`config.mk`:
```
export PLATFORM = asap7
export DESIGN_NAME = output_fetch_unpacker
export DESIGN_NICKNAME = d
export VERILOG_FILES = /design/src/rtl/output_pkg.sv /design/src/rtl/output_fetch_unpacker_buffer.sv /design/src/rtl/output_fetch_unpacker.sv
export SDC_FILE = /design/constraint.sdc
export NUM_CORES = 1
export LEC_CHECK = 0
export BUFFER_PORTS_ARGS = -buffer_cell BUFx2_ASAP7_75t_R
export CELL_PAD_IN_SITES_DETAIL_PLACEMENT = 0
export CELL_PAD_IN_SITES_GLOBAL_PLACEMENT = 2
export CORE_MARGIN = 1
export CORE_UTILIZATION = 38
export CORNER = BC
export CTS_CLUSTER_DIAMETER = 30
export DETAILED_ROUTE_END_ITERATION = 8
export GPL_TIMING_DRIVEN = 0
export PLACE_DENSITY = 0.84
export SYNTH_ARGS = -nofsm -noshare
export SYNTH_HDL_FRONTEND = slang
export SYNTH_SLANG_ARGS = --single-unit
```
`constraint.sdc`:
```
# times in ps, capacitances in fF
create_clock -name clock -period 220 [get_ports clock]
set_clock_uncertainty 10 [all_clocks]
set_input_delay 11 -clock clock [delete_from_list [all_inputs] [get_ports clock]]
set_output_delay 11 -clock clock [all_outputs]
set_load 5 [all_outputs]
```
`src/rtl/output_pkg.sv`:
```
// output_pkg: shared state type, default widths and derived lane constants for the output fetch path
package output_pkg;
   typedef enum logic [1:0] {IDLE, RUN, DRAIN, DONE} state_t;
   localparam int DEF_BUS_W = 128;
   localparam int DEF_LANE_W = 8;
   localparam int DEF_ADDR_W = 16;
   localparam int DEF_OUT_W = 16;
   localparam int DEF_FRAME_WORDS = 19200;
   localparam int DEF_DONE_DELAY = 12;
   localparam int DEF_LANES = DEF_BUS_W / DEF_LANE_W;
   function automatic int idx_w(input int n);
      return n > 1 ? $clog2(n) : 1;
   endfunction
   localparam int DEF_LANE_IDX_W = idx_w(DEF_LANES);
endpackage

```
`src/rtl/output_fetch_unpacker_buffer.sv`:
```
// word_unpack_buffer: cur/pre word registers emitting one tagged lane per valid/ready handshake
module word_unpack_buffer
   import output_pkg::*;
#(
   parameter int BUS_W = DEF_BUS_W,
   parameter int LANE_W = DEF_LANE_W,
   parameter int OUT_W = DEF_OUT_W
) (
   input  logic clock,
   input  logic reset_n,
   input  logic clear,
   input  logic wr_en,
   input  logic [BUS_W-1:0] wr_data,
   input  logic base_q,
   input  logic out_ready,
   output logic out_valid,
   output logic [OUT_W-1:0] out_data,
   output logic pre_valid,
   output logic last_fire
);
   localparam int LANES = BUS_W / LANE_W;
   localparam int LW = idx_w(LANES);
   localparam logic [LW-1:0] LAST_LANE = LW'(LANES - 1);
   logic [BUS_W-1:0] cur;
   logic [BUS_W-1:0] pre;
   logic [LW-1:0] lane;
   logic [LANE_W-1:0] lane_data;
   logic fire;
   logic to_cur;
   assign fire = out_valid && out_ready;
   assign last_fire = fire && lane == LAST_LANE;
   // a returning word bypasses pre whenever cur is free this cycle, keeping the stream gapless
   assign to_cur = !out_valid || (last_fire && !pre_valid);
   assign lane_data = LANE_W'(cur >> (int'(lane) * LANE_W));
   assign out_data = out_valid ? {base_q, {(OUT_W-1){1'b0}}} | OUT_W'(lane_data) : '0;
   always_ff @(posedge clock or negedge reset_n)
      if (!reset_n) begin
         cur <= '0;
         pre <= '0;
         out_valid <= 1'b0;
         pre_valid <= 1'b0;
         lane <= '0;
      end else if (clear) begin
         out_valid <= 1'b0;
         pre_valid <= 1'b0;
         lane <= '0;
      end else begin
         if (fire)
            lane <= last_fire ? '0 : lane + 1'b1;
         if (last_fire) begin
            cur <= pre;
            out_valid <= pre_valid;
            pre_valid <= 1'b0;
         end
         if (wr_en && to_cur) begin
            cur <= wr_data;
            out_valid <= 1'b1;
         end
         if (wr_en && !to_cur) begin
            pre <= wr_data;
            pre_valid <= 1'b1;
         end
      end
endmodule

```
`src/rtl/output_fetch_unpacker.sv`:
```
// output_fetch_unpacker: streams a frame of wide memory words out as base-tagged lane beats
module output_fetch_unpacker
   import output_pkg::*;
#(
   parameter int BUS_W = DEF_BUS_W,
   parameter int LANE_W = DEF_LANE_W,
   parameter int ADDR_W = DEF_ADDR_W,
   parameter int FRAME_WORDS = DEF_FRAME_WORDS,
   parameter int OUT_W = DEF_OUT_W,
   parameter int DONE_DELAY = DEF_DONE_DELAY
) (
   input  logic clock,
   input  logic reset_n,
   input  logic start,
   input  logic base_sel,
   output logic rd_en,
   output logic [ADDR_W-1:0] rd_addr,
   input  logic [BUS_W-1:0] rd_data,
   output logic out_valid,
   input  logic out_ready,
   output logic [OUT_W-1:0] out_data,
   output logic done
);
   localparam int DW = idx_w(DONE_DELAY);
   localparam logic [ADDR_W-1:0] N_WORDS = ADDR_W'(FRAME_WORDS);
   localparam logic [ADDR_W-2:0] LAST_WORD = (ADDR_W-1)'(FRAME_WORDS - 1);
   localparam logic [DW-1:0] LAST_TICK = DW'(DONE_DELAY > 0 ? DONE_DELAY - 1 : 0);
   state_t state;
   state_t state_n;
   logic start_q;
   logic base_q;
   logic ret_q;
   logic issue;
   logic launch;
   logic pre_valid;
   logic last_fire;
   logic frame_end;
   logic [ADDR_W-1:0] issue_idx;
   logic [ADDR_W-2:0] word_idx;
   logic [DW-1:0] tick;
   assign launch = state == IDLE && start && !start_q;
   assign frame_end = last_fire && word_idx == LAST_WORD;
   always_ff @(posedge clock or negedge reset_n)
      if (!reset_n)
         state <= IDLE;
      else
         state <= state_n;
   always_comb begin
      state_n = state;
      case (state)
         IDLE: state_n = launch ? RUN : IDLE;
         RUN: state_n = !start ? IDLE : !frame_end ? RUN : DONE_DELAY == 0 ? DONE : DRAIN;
         DRAIN: state_n = !start ? IDLE : tick == LAST_TICK ? DONE : DRAIN;
         default: state_n = start ? DONE : IDLE;
      endcase
   end
   // one read outstanding at most, and only into an empty pre slot, so no word is ever overwritten
   always_comb begin
      issue = state == RUN && start && !pre_valid && !rd_en && !ret_q && issue_idx < N_WORDS;
      done = state == DONE;
   end
   always_ff @(posedge clock or negedge reset_n)
      if (!reset_n) begin
         start_q <= 1'b0;
         base_q <= 1'b0;
         rd_en <= 1'b0;
         rd_addr <= '0;
         ret_q <= 1'b0;
         issue_idx <= '0;
         word_idx <= '0;
         tick <= '0;
      end else begin
         start_q <= start;
         rd_en <= issue;
         ret_q <= rd_en && start;
         tick <= state == DRAIN ? tick + 1'b1 : '0;
         if (launch) begin
            base_q <= base_sel;
            issue_idx <= '0;
            word_idx <= '0;
         end
         if (issue) begin
            rd_addr <= {base_q, issue_idx[ADDR_W-2:0]};
            issue_idx <= issue_idx + 1'b1;
         end
         if (last_fire)
            word_idx <= word_idx + 1'b1;
      end
   word_unpack_buffer #(
      .BUS_W(BUS_W),
      .LANE_W(LANE_W),
      .OUT_W(OUT_W)
   ) u_buf (
      .clock(clock),
      .reset_n(reset_n),
      .clear(!start),
      .wr_en(ret_q && state == RUN),
      .wr_data(rd_data),
      .base_q(base_q),
      .out_ready(out_ready),
      .out_valid(out_valid),
      .out_data(out_data),
      .pre_valid(pre_valid),
      .last_fire(last_fire)
   );
endmodule

```
==> results of run 1 <==
==> final cells by class <==
class	instances	area (um^2)	area share (%)
Sequential cell	318	121	32.0
Clock inverter	8	0.787	0.209
Tie cell	325	14.2	3.77
Multi-Input combinational cell	1024	119	31.7
Clock buffer	25	6.56	1.74
Timing Repair Buffer	924	76.9	20.4
Inverter	234	10.3	2.73
Tap cell	241	7.03	1.87
Buffer	155	20.8	5.54
==> worst paths after layout <==
| path | slack (ps) | to |
|---|---|---|
| max | -87 | u_buf.pre[86] |
| min | 2 | u_buf.pre[81] |
| max reg2reg | -87 | u_buf.pre[86] |
| min reg2reg | 30 | u_buf.cur[96] |
| max in group asynchronous | 85 | u_buf.cur[2] |
| min in group clock | 4 | base_q |
==> per-stage QoR <==
| stage | util, % | setup TNS [ps] |
|---|---|---|
| after global routing | 55.7 | -20957 |
| final | 55.7 | -20465 |
| after detailed placement | 43.7 | -9338 |
| after floorplan | - | -714 |
| after global placement | 43.5 | -76239 |
| after CTS | 50.5 | -13153 |
==> routing by layer <==
layer | up-vias | GRT usage, %
M1 | 8160 | -
M4 | 139 | 2.12
M7 | - | 0
M3 | 1169 | 20.7
M2 | 12400 | 24.9
M5 | 0 | 1.48
M6 | 0 | 0
==> worst reg2reg max path, stage delays in order (launching register included) <==
cell and delay, ps:
DFFASRHQNx1 46, BUFx3 20, BUFx6f 13, BUFx6f 13, OR4x1 38, OR4x2 38
BUFx6f 15, NAND3x2 21, BUFx6f 24, BUFx12f 18, BUFx12f 19, OA21x2 16
==> state kept, by name, indices dropped and copies added (netlist names), 2 cells and up <==
| signal | flops |
|---|---|
| rd_addr | 16 |
| u_buf.lane | 4 |
| issue_idx | 15 |
| tick | 4 |
| state | 2 |
| u_buf.pre | 128 |
| word_idx | 15 |
| u_buf.cur | 128 |
==> cells in the final DEF, fill, tap and decap left out, drive strengths merged, types with 18 or more instances in the layout <==
master,synthesis,layout
TIEHI,1,318
AO21,32,32
BUF,156,1104
DFFASRHQN,318,318
INV,234,242
OR3,50,50
AOI21,137,137
NAND2,213,213
AOI221,128,128
OAI21,18,18
OA21,173,173
AND3,144,144
OA211,59,59
==> power groups by stage <==
stage / clock, W / combinational [W] / sequential, W
floorplan: 0 / 0.000558 / 0.00228
global placement: 0 / 0.000771 / 0.00236
detailed placement: 0 / 0.000787 / 0.00231
CTS: 0.00170 / 0.000986 / 0.00227
global route: 0.00176 / 0.00115 / 0.00227
finish: 0.00168 / 0.00110 / 0.00227
==> what timing repair did <==
item	4_1_cts	5_1_grt
pin swaps	2	34
hold buffers	501	159
hold endpoints to repair	374	107
endpoints found under the setup margin	314	315
setup buffers	8	51
cloned	1	41
==> logic make-up after synthesis <==
family,after synthesis,share of synthesized area [%]
compound gates,558,28.1
simple gates,461,15.8
buf+inv,390,9.35
flops,318,46.4
xor+xnor,5,0.309
other cells,2,0.0337
==> results.toml, run 1 <==
[outcome]
status = "complete, but fails checks"
failed_checks = "slew limit, setup timing"

[detailed_routing]
drt-total-wl_um = 7260
wl_m2_um = 2810
dr.max_layer_used = "M5"
route.m4.wl_um = 622
wire_per_inst_um = 2.23
drc = 0
drt_iter0_drc = 346
drtPass1Iterations = 4
routed_via_density = 6.72
ant_nets = 0
vias = 21900
route.m3.wl_um = 3690

[critical_path]
crit_chain = "BUFx3, BUFx6f, BUFx6f, OR4x1, OR4x2, BUFx6f, NAND3x2, BUFx6f, BUFx12f, BUFx12f, OA21x2"
cpMostUsedCell = "BUFx6f"
critPathLaunchType = "flop"
crit_fanout = 7
critPathMaxStageDelay_ps = 46
critPathKind = "reg2reg"
critPathBufInv = 7
r2r-start = "u_buf.lane[1]"
end_kind = "flop"
crit_family = "buffers and inverters"
required_ps = 262
worstPathArrival_ps = 349
crit_start = "u_buf.lane[1]"
crit_path_top_delay_cell = "DFFASRHQNx1"
path_depth = 11
reg2reg_depth = 11

[clock_tree]
clk_pin_slew_ps = 15
cts_root_buffer = "BUFx8"
cts_tree = "built"
clock-sinks = 318
clk_latency_ps = 70
cts_made_buffers = 19
cts.path.max_buffers = 3
htreeDepth = 1

[power]
p_leak_nw = 252
powerDensity_nw_per_um2 = 13400
p_clk_share_pct = 33.3
total_power_w = 0.00505
swShare_pct = 29.8
seq_power_share_pct = 44.9
pwr-share-comb_pct = 21.8
max-vdd-ir-drop_v = 0.00646
power_switching_w = 0.00151
p_int_w = 0.00355

[placed_design]
placed_cells = 2461
port_buffers = 160
dp_hpwl_um = 4720
gp_congestion = 0.574
preCtsSetupSlack_ps = -43.8
post_dp_cell_area_um2 = 295

[sta]
whs_ps = 2.32
hold_violations = 0
tightest_slew_ps = 350
drv_slew = 52
period_minus_slack_ps = 307
clock.fmax_mhz = 3260
fin_crit_sh_pct = 139
slew_headroom_pct = -9.45
final-setup-viol-count = 286
rsz0062_at_grt = "true"
finalWorstSetupSlack_ps = -86.8

[synth]
synthTopCellsByCount = "DFFASRHQNx1, INVx1, NAND2x1"
yosys.cell_count.top_type = "DFFASRHQNx1"
ys_warn_count = 1
synth_area_leaders = "DFFASRHQNx1, AOI221x1, NAND2x1"
ys_async_sr_fraction_pct = 100
synth_top_area_share_pct = 46.4
ys_ff_latch = 318
yosys.area.top_type = "DFFASRHQNx1"
synth-main-ff-cell = "DFFASRHQNx1"
synthDistinctLibCells = 34
avgSynthCellArea_um2 = 0.150
ys_seq_area_share_pct = 46.4
synth_area_um2 = 260
syn_inst = 1734

[grt]
grt_pass1_wl_um = 10400
grt_max_degree = 113
grt_pass1_vias = 19100
overflow = 0
track_usage_pct = 10.1

[cells_and_area]
instances_no_fill = 3254
fillers = 3456
antenna_cells = 0
finalInstanceArea_um2 = 377
final_nets = 3134
synthToLayoutAreaGrowth_pct = 45.1
drive_above_1_share_pct = 48.3

[floorplanning]
initial_core_util_pct = 38.4
dieArea_um2 = 792
die_w_um = 28.1
dieHeight_um = 28.1
coreArea_um2 = 676
num_io_pins = 168
num_rows = 96

[worst_hold_path]
hold_class = "in2async"

[flow_run]
maxCapViolCount = 0
(Power assumes the default switching activity.)
==> run 2: changes to the inputs <==
Settings changed: CORE_UTILIZATION 38 to 42, PLACE_DENSITY 0.84 to 0.87.
Clock period 220 ps to 330 ps, I/O delays scaled along.
==> run 2 against run 1 <==
Net effect: the flow now finishes without violations; total power decreased by 35%; routed wire length shrank 6.9%; die area down 8.9%; non-clock buffer count is 129 lower; count of clock-buffer cells in the layout increased by 1; worst setup slack better by 99 ps; combinational power is 40% lower; cell area is 8.2% lower; hold slack worse by 1.3 ps; cell count is 5.8% lower.
==> results.toml, run 2 (same netlist as run 1, synthesis figures left out) <==
[cells_and_area]
synthToLayoutAreaGrowth_pct = 33.1
layout_commonest_cell = "BUFx2"
final_cell_mix = "BUFx2, DFFASRHQNx1, TIEHIx1"
top_regs = "u_buf.cur: 128 flops, u_buf.pre: 128 flops, rd_addr: 16 flops"
instances_no_fill = 3066
fin_util_pct = 56.8
antenna_cells = 0
final_nets = 3005
finalInstanceArea_um2 = 346
drive_above_1_share_pct = 43.1

[sta]
setup-tns-final_ps = 0
hold_violations = 0
finalWorstSetupSlack_ps = 12.5
final-setup-viol-count = 0
period_minus_slack_ps = 318
fin_crit_sh_pct = 96.2
rsz0062_at_grt = "false"
clock.fmax_mhz = 3150
slew_headroom_pct = 30.0
tightest_slew_ps = 224
drv_slew = 0

[grt]
grt_max_degree = 117
track_usage_pct = 10.8
overflow = 0
grt_pass1_vias = 19200
grt_pass1_wl_um = 10200

[clock_tree]
cts_root_buffer = "BUFx8"
clk_pin_slew_ps = 14
cts_tree = "built"
clock-sinks = 318
cts_made_buffers = 19
cts.path.max_buffers = 3
htreeDepth = 1
clk_latency_ps = 72

[floorplanning]
dieArea_um2 = 722
num_io_pins = 168
num_rows = 91
die_w_um = 26.9
initial_core_util_pct = 42.6
dieHeight_um = 26.9
coreArea_um2 = 609

[flow_run]
maxCapViolCount = 0

[critical_path]
critPathMaxStageDelay_ps = 52
rr_endpoint = "u_buf.cur[3]"
critPathLaunchType = "flop"
r2r-start = "u_buf.out_valid"
end_kind = "output port"
crit_path_top_delay_cell = "DFFASRHQNx1"
critPathKind = "reg2out"
crit_start = "u_buf.lane[0]"
cpMostUsedCell = "BUFx2"
crit_fanout = 10
worstPathArrival_ps = 291
reg2reg_depth = 8
setup.worst_path.end = "out_data[0]"
crit_chain = "BUFx3, BUFx2, OA211x2, OA21x2, AO21x1, AO32x1, BUFx2"
regToRegSetupSlack_ps = 51
required_ps = 304

[placed_design]
post_dp_cell_area_um2 = 292
dp_hpwl_um = 4620
placed_cells = 2401
gp_congestion = 0.581
port_buffers = 160
preCtsSetupSlack_ps = 56.2

[detailed_routing]
drc = 0
route.m3.wl_um = 3360
drt-total-wl_um = 6770
routed_via_density = 6.94
route.m4.wl_um = 606
wire_per_inst_um = 2.21
drt_iter0_drc = 482
drtPass1Iterations = 4
ant_nets = 0
vias = 21300
wl_m2_um = 2670

[power]
powerDensity_nw_per_um2 = 9550
p_leak_nw = 201
max-vdd-ir-drop_v = 0.00432

[worst_hold_path]
min_from = "rd_data[113]"
hold_class = "in2reg"

[outcome]
status = "finished, final reports clean"
-- run 2: cell types whose count changed in the layout (fill, tap and decap cells not counted), moves of 2 or more --
cell / delta
BUFx4f: +7
NAND2x2: -74
INVx2: -2
INVx3: +2
NAND2x1: +74
AO21x1: +2
BUFx3: -31
BUFx6f: -40
INVx5: -3
BUFx12f: -63
AO21x2: -2
INVx1: +2
-- run 2: area by class of cell --
type / count / area [um^2]
sequential: 318 / 121
tie: 325 / 14.2
clock inverter: 7 / 0.802
fill: 3228 / 263
inverter: 234 / 10.2
clock buffer: 26 / 6.90
tap: 182 / 5.31
multi-input combinational: 1024 / 115
timing repair buffer: 794 / 58.8
buffer: 156 / 14.1
-- run 2: layer usage --
metal / GRT usage (%) / share of wire, % / up-vias
M7: 0 / 0 / -
M6: 0 / 0 / 0
M5: 1.45 / 2.0 / 0
M4: 2.37 / 9.0 / 119
M3: 22.1 / 50 / 1155
M2: 26.9 / 39 / 12100
M1: - / - / 7902
-- run 2: how the worst min path moves through the flow --
stage / endpoint / slack [ps] / cells past startpoint
2_1_floorplan: base_q / -10 / 0
3_3_place_gp: start_q / 11 / 1
3_5_place_dp: start_q / 11 / 1
4_1_cts: start_q / -39 / 3
5_1_grt: u_buf.pre[98] / -0.2 / 6
6_report: u_buf.pre[113] / 1 / 6
-- run 2: metrics by stage --
| step | hold WS (ps) | total power (W) |
|---|---|---|
| floorplan | -10.4 | 0.00189 |
| CTS | -39.2 | 0.00328 |
| global route | -0.199 | 0.00339 |
| finish | 0.978 | 0.00330 |
| global placement | 10.7 | 0.00208 |
| detailed placement | 11.1 | 0.00206 |
-- run 2: repair_timing --
action | 4_1_cts | 5_1_grt
setup endpoints to repair | 0 | 8
hold buffers | 488 | 142
setup buffers | 0 | 2
endpoints found under the hold margin | 368 | 166
-- run 2: critical path: cells and delay by family (launching register included) --
kind | cells | cell delay (ps)
AO/OA/AOI/OAI | 4 | 87
flip-flops | 1 | 52
buffers and inverters | 3 | 80
-- run 2: report_power, final --
part | switching, W | leakage (nW) | total (W) | internal (W)
combinational | 0.000330 | 154 | 0.000659 | 0.000329
sequential | 0.000106 | 39.6 | 0.00151 | 0.00140
clock | 0.000537 | 7.22 | 0.00113 | 0.000596
==> run 3: changes to the inputs <==
==> constraint.sdc (replaced) <==
# times in ps, capacitances in fF
create_clock -name clock -period 330 [get_ports clock]
set_clock_uncertainty 10 [all_clocks]
set_input_delay 33 -clock clock [delete_from_list [all_inputs] [get_ports clock]]
set_output_delay 33 -clock clock [all_outputs]
set_load 5 [all_outputs]
==> run 3 against run 2 <==
Net effect: non-clock buffer count is 210 lower; clock power hardly changed; cell area is 4.2% lower; total power is 1.7% lower; die area stayed put; hold slack better by 0.68 ps; highest routed layer unchanged.
==> results.toml, run 3 (same netlist as run 1, synthesis figures left out) <==
[power]
powerDensity_nw_per_um2 = 9800
p_leak_nw = 194
power_switching_w = 0.000957
p_int_w = 0.00229
p_clk_share_pct = 34.9
pwr-share-comb_pct = 18.6
max-vdd-ir-drop_v = 0.00428
swShare_pct = 29.5
seq_power_share_pct = 46.5

[placed_design]
port_buffers = 160
gp_congestion = 0.581
post_dp_cell_area_um2 = 292
dp_hpwl_um = 4620

[critical_path]
crit_path_top_delay_cell = "DFFASRHQNx1"
path_depth = 7
critPathBufInv = 3
reg2reg_depth = 8
rr_endpoint = "u_buf.cur[36]"
required_ps = 287
r2r-start = "u_buf.lane[1]"
crit_family = "compound AO/OA/AOI/OAI gates"
worstPathArrival_ps = 280
crit_chain = "BUFx6f, BUFx4f, OA211x2, OA21x2, AO21x1, AO32x1, BUFx3"
critPathMaxStageDelay_ps = 59
end_kind = "output port"
setup.worst_path.end = "out_data[1]"
crit_fanout = 10
crit_start = "u_buf.lane[0]"
regToRegSetupSlack_ps = 48
critPathLaunchType = "flop"
critPathKind = "reg2out"

[detailed_routing]
drtPass1Iterations = 4
drc = 0
vias = 20200
wire_per_inst_um = 2.28
routed_via_density = 7.09
ant_nets = 0
drt-total-wl_um = 6510
drt_iter0_drc = 490

[clock_tree]
cts.path.max_buffers = 3
cts_root_buffer = "BUFx8"
clk_pin_slew_ps = 20
cts_made_buffers = 19
htreeDepth = 1
clock-sinks = 318
cts_tree = "built"
clk_latency_ps = 70

[floorplanning]
coreArea_um2 = 609
num_rows = 91
dieArea_um2 = 722
die_w_um = 26.9
initial_core_util_pct = 42.6
num_io_pins = 168
dieHeight_um = 26.9

[grt]
grt_pass1_wl_um = 10100
track_usage_pct = 10.7
grt_max_degree = 117
grt_pass1_vias = 18900
overflow = 0

[cells_and_area]
finalInstanceArea_um2 = 331
fin_util_pct = 54.4
layout_commonest_cell = "BUFx2"
top_regs = "u_buf.cur: 128 flops, u_buf.pre: 128 flops, rd_addr: 16 flops"
drive_above_1_share_pct = 38.6
final_cell_mix = "BUFx2, DFFASRHQNx1, TIEHIx1"
final_nets = 2795
synthToLayoutAreaGrowth_pct = 27.6
antenna_cells = 0

[sta]
hold_violations = 0
period_minus_slack_ps = 323
final-setup-viol-count = 0
clock.fmax_mhz = 3100
drv_slew = 0
rsz0062_at_grt = "false"
slew_headroom_pct = 27.3
whs_ps = 1.66
setup-tns-final_ps = 0
fin_crit_sh_pct = 97.7
tightest_slew_ps = 233

[outcome]
status = "finished, final reports clean"

[worst_hold_path]
hold_class = "in2reg"

[flow_run]
maxCapViolCount = 0
## run 3: how the worst min path moves through the flow
stage,start,end,slack (ps),cells past startpoint
2_1_floorplan,reset_n,base_q,6,0
3_3_place_gp,start,start_q,27,1
3_5_place_dp,start,start_q,28,1
4_1_cts,rd_data[6],u_buf.pre[6],0.01,5
5_1_grt,rd_data[37],u_buf.pre[37],0.03,5
6_report,rd_data[52],u_buf.pre[52],2,5
## run 3: through the flow
stage / setup WS (ps) / std cells / power, W
3_3_place_gp: -149 / 2399 / 0.00208
3_5_place_dp: 56.2 / 2401 / 0.00206
4_1_cts: 0.346 / 2844 / 0.00326
5_1_grt: 0.00347 / 2856 / 0.00333
6_report: 7.49 / 2856 / 0.00324
2_1_floorplan: 90.7 / 2057 / 0.00189
## run 3: per-layer routing
layer	GRT usage [%]	wire length [um]	up-vias
M1	-	-	7482
M2	26.7	2620	11600
M3	21.6	3180	1086
M4	2.36	576	125
M5	1.50	142	0
M6	0	0	0
M7	0	0	-
## run 3: what timing repair did
action / 4_1_cts / 5_1_grt
hold buffers: 409 / 5
setup buffers: 1 / 7
hold endpoints to repair: 362 / 5
gates cloned: 0 / 0
setup endpoints to repair: 8 / 8
## run 3: cell type report
cell class | count | area, um^2
Tap cell | 182 | 5.31
Clock buffer | 26 | 6.90
Clock inverter | 7 | 0.802
Multi-Input combinational cell | 1024 | 115
Tie cell | 325 | 14.2
Fill cell | 3323 | 278
Sequential cell | 318 | 121
Inverter | 234 | 10.2
Timing Repair Buffer | 584 | 43.8
Buffer | 156 | 14.6
## run 3: power by group through the flow
stage | Clock (W) | Sequential, W | Combinational [W]
after CTS | 0.00115 | 0.00151 | 0.000601
after floorplan | 0 | 0.00152 | 0.000370
after global routing | 0.00118 | 0.00151 | 0.000634
after global placement | 0 | 0.00157 | 0.000511
after detailed placement | 0 | 0.00154 | 0.000520
final | 0.00113 | 0.00151 | 0.000604
## run 3: worst register-to-register path, stage delays in order, from the launching register on
cell and delay, ps:
DFFASRHQNx1 46, BUFx3 21, OR4x1 21, NOR3x1 31, OAI21x1 28, BUFx2 37
BUFx3 36, AOI221x1 21, AOI21x1 14
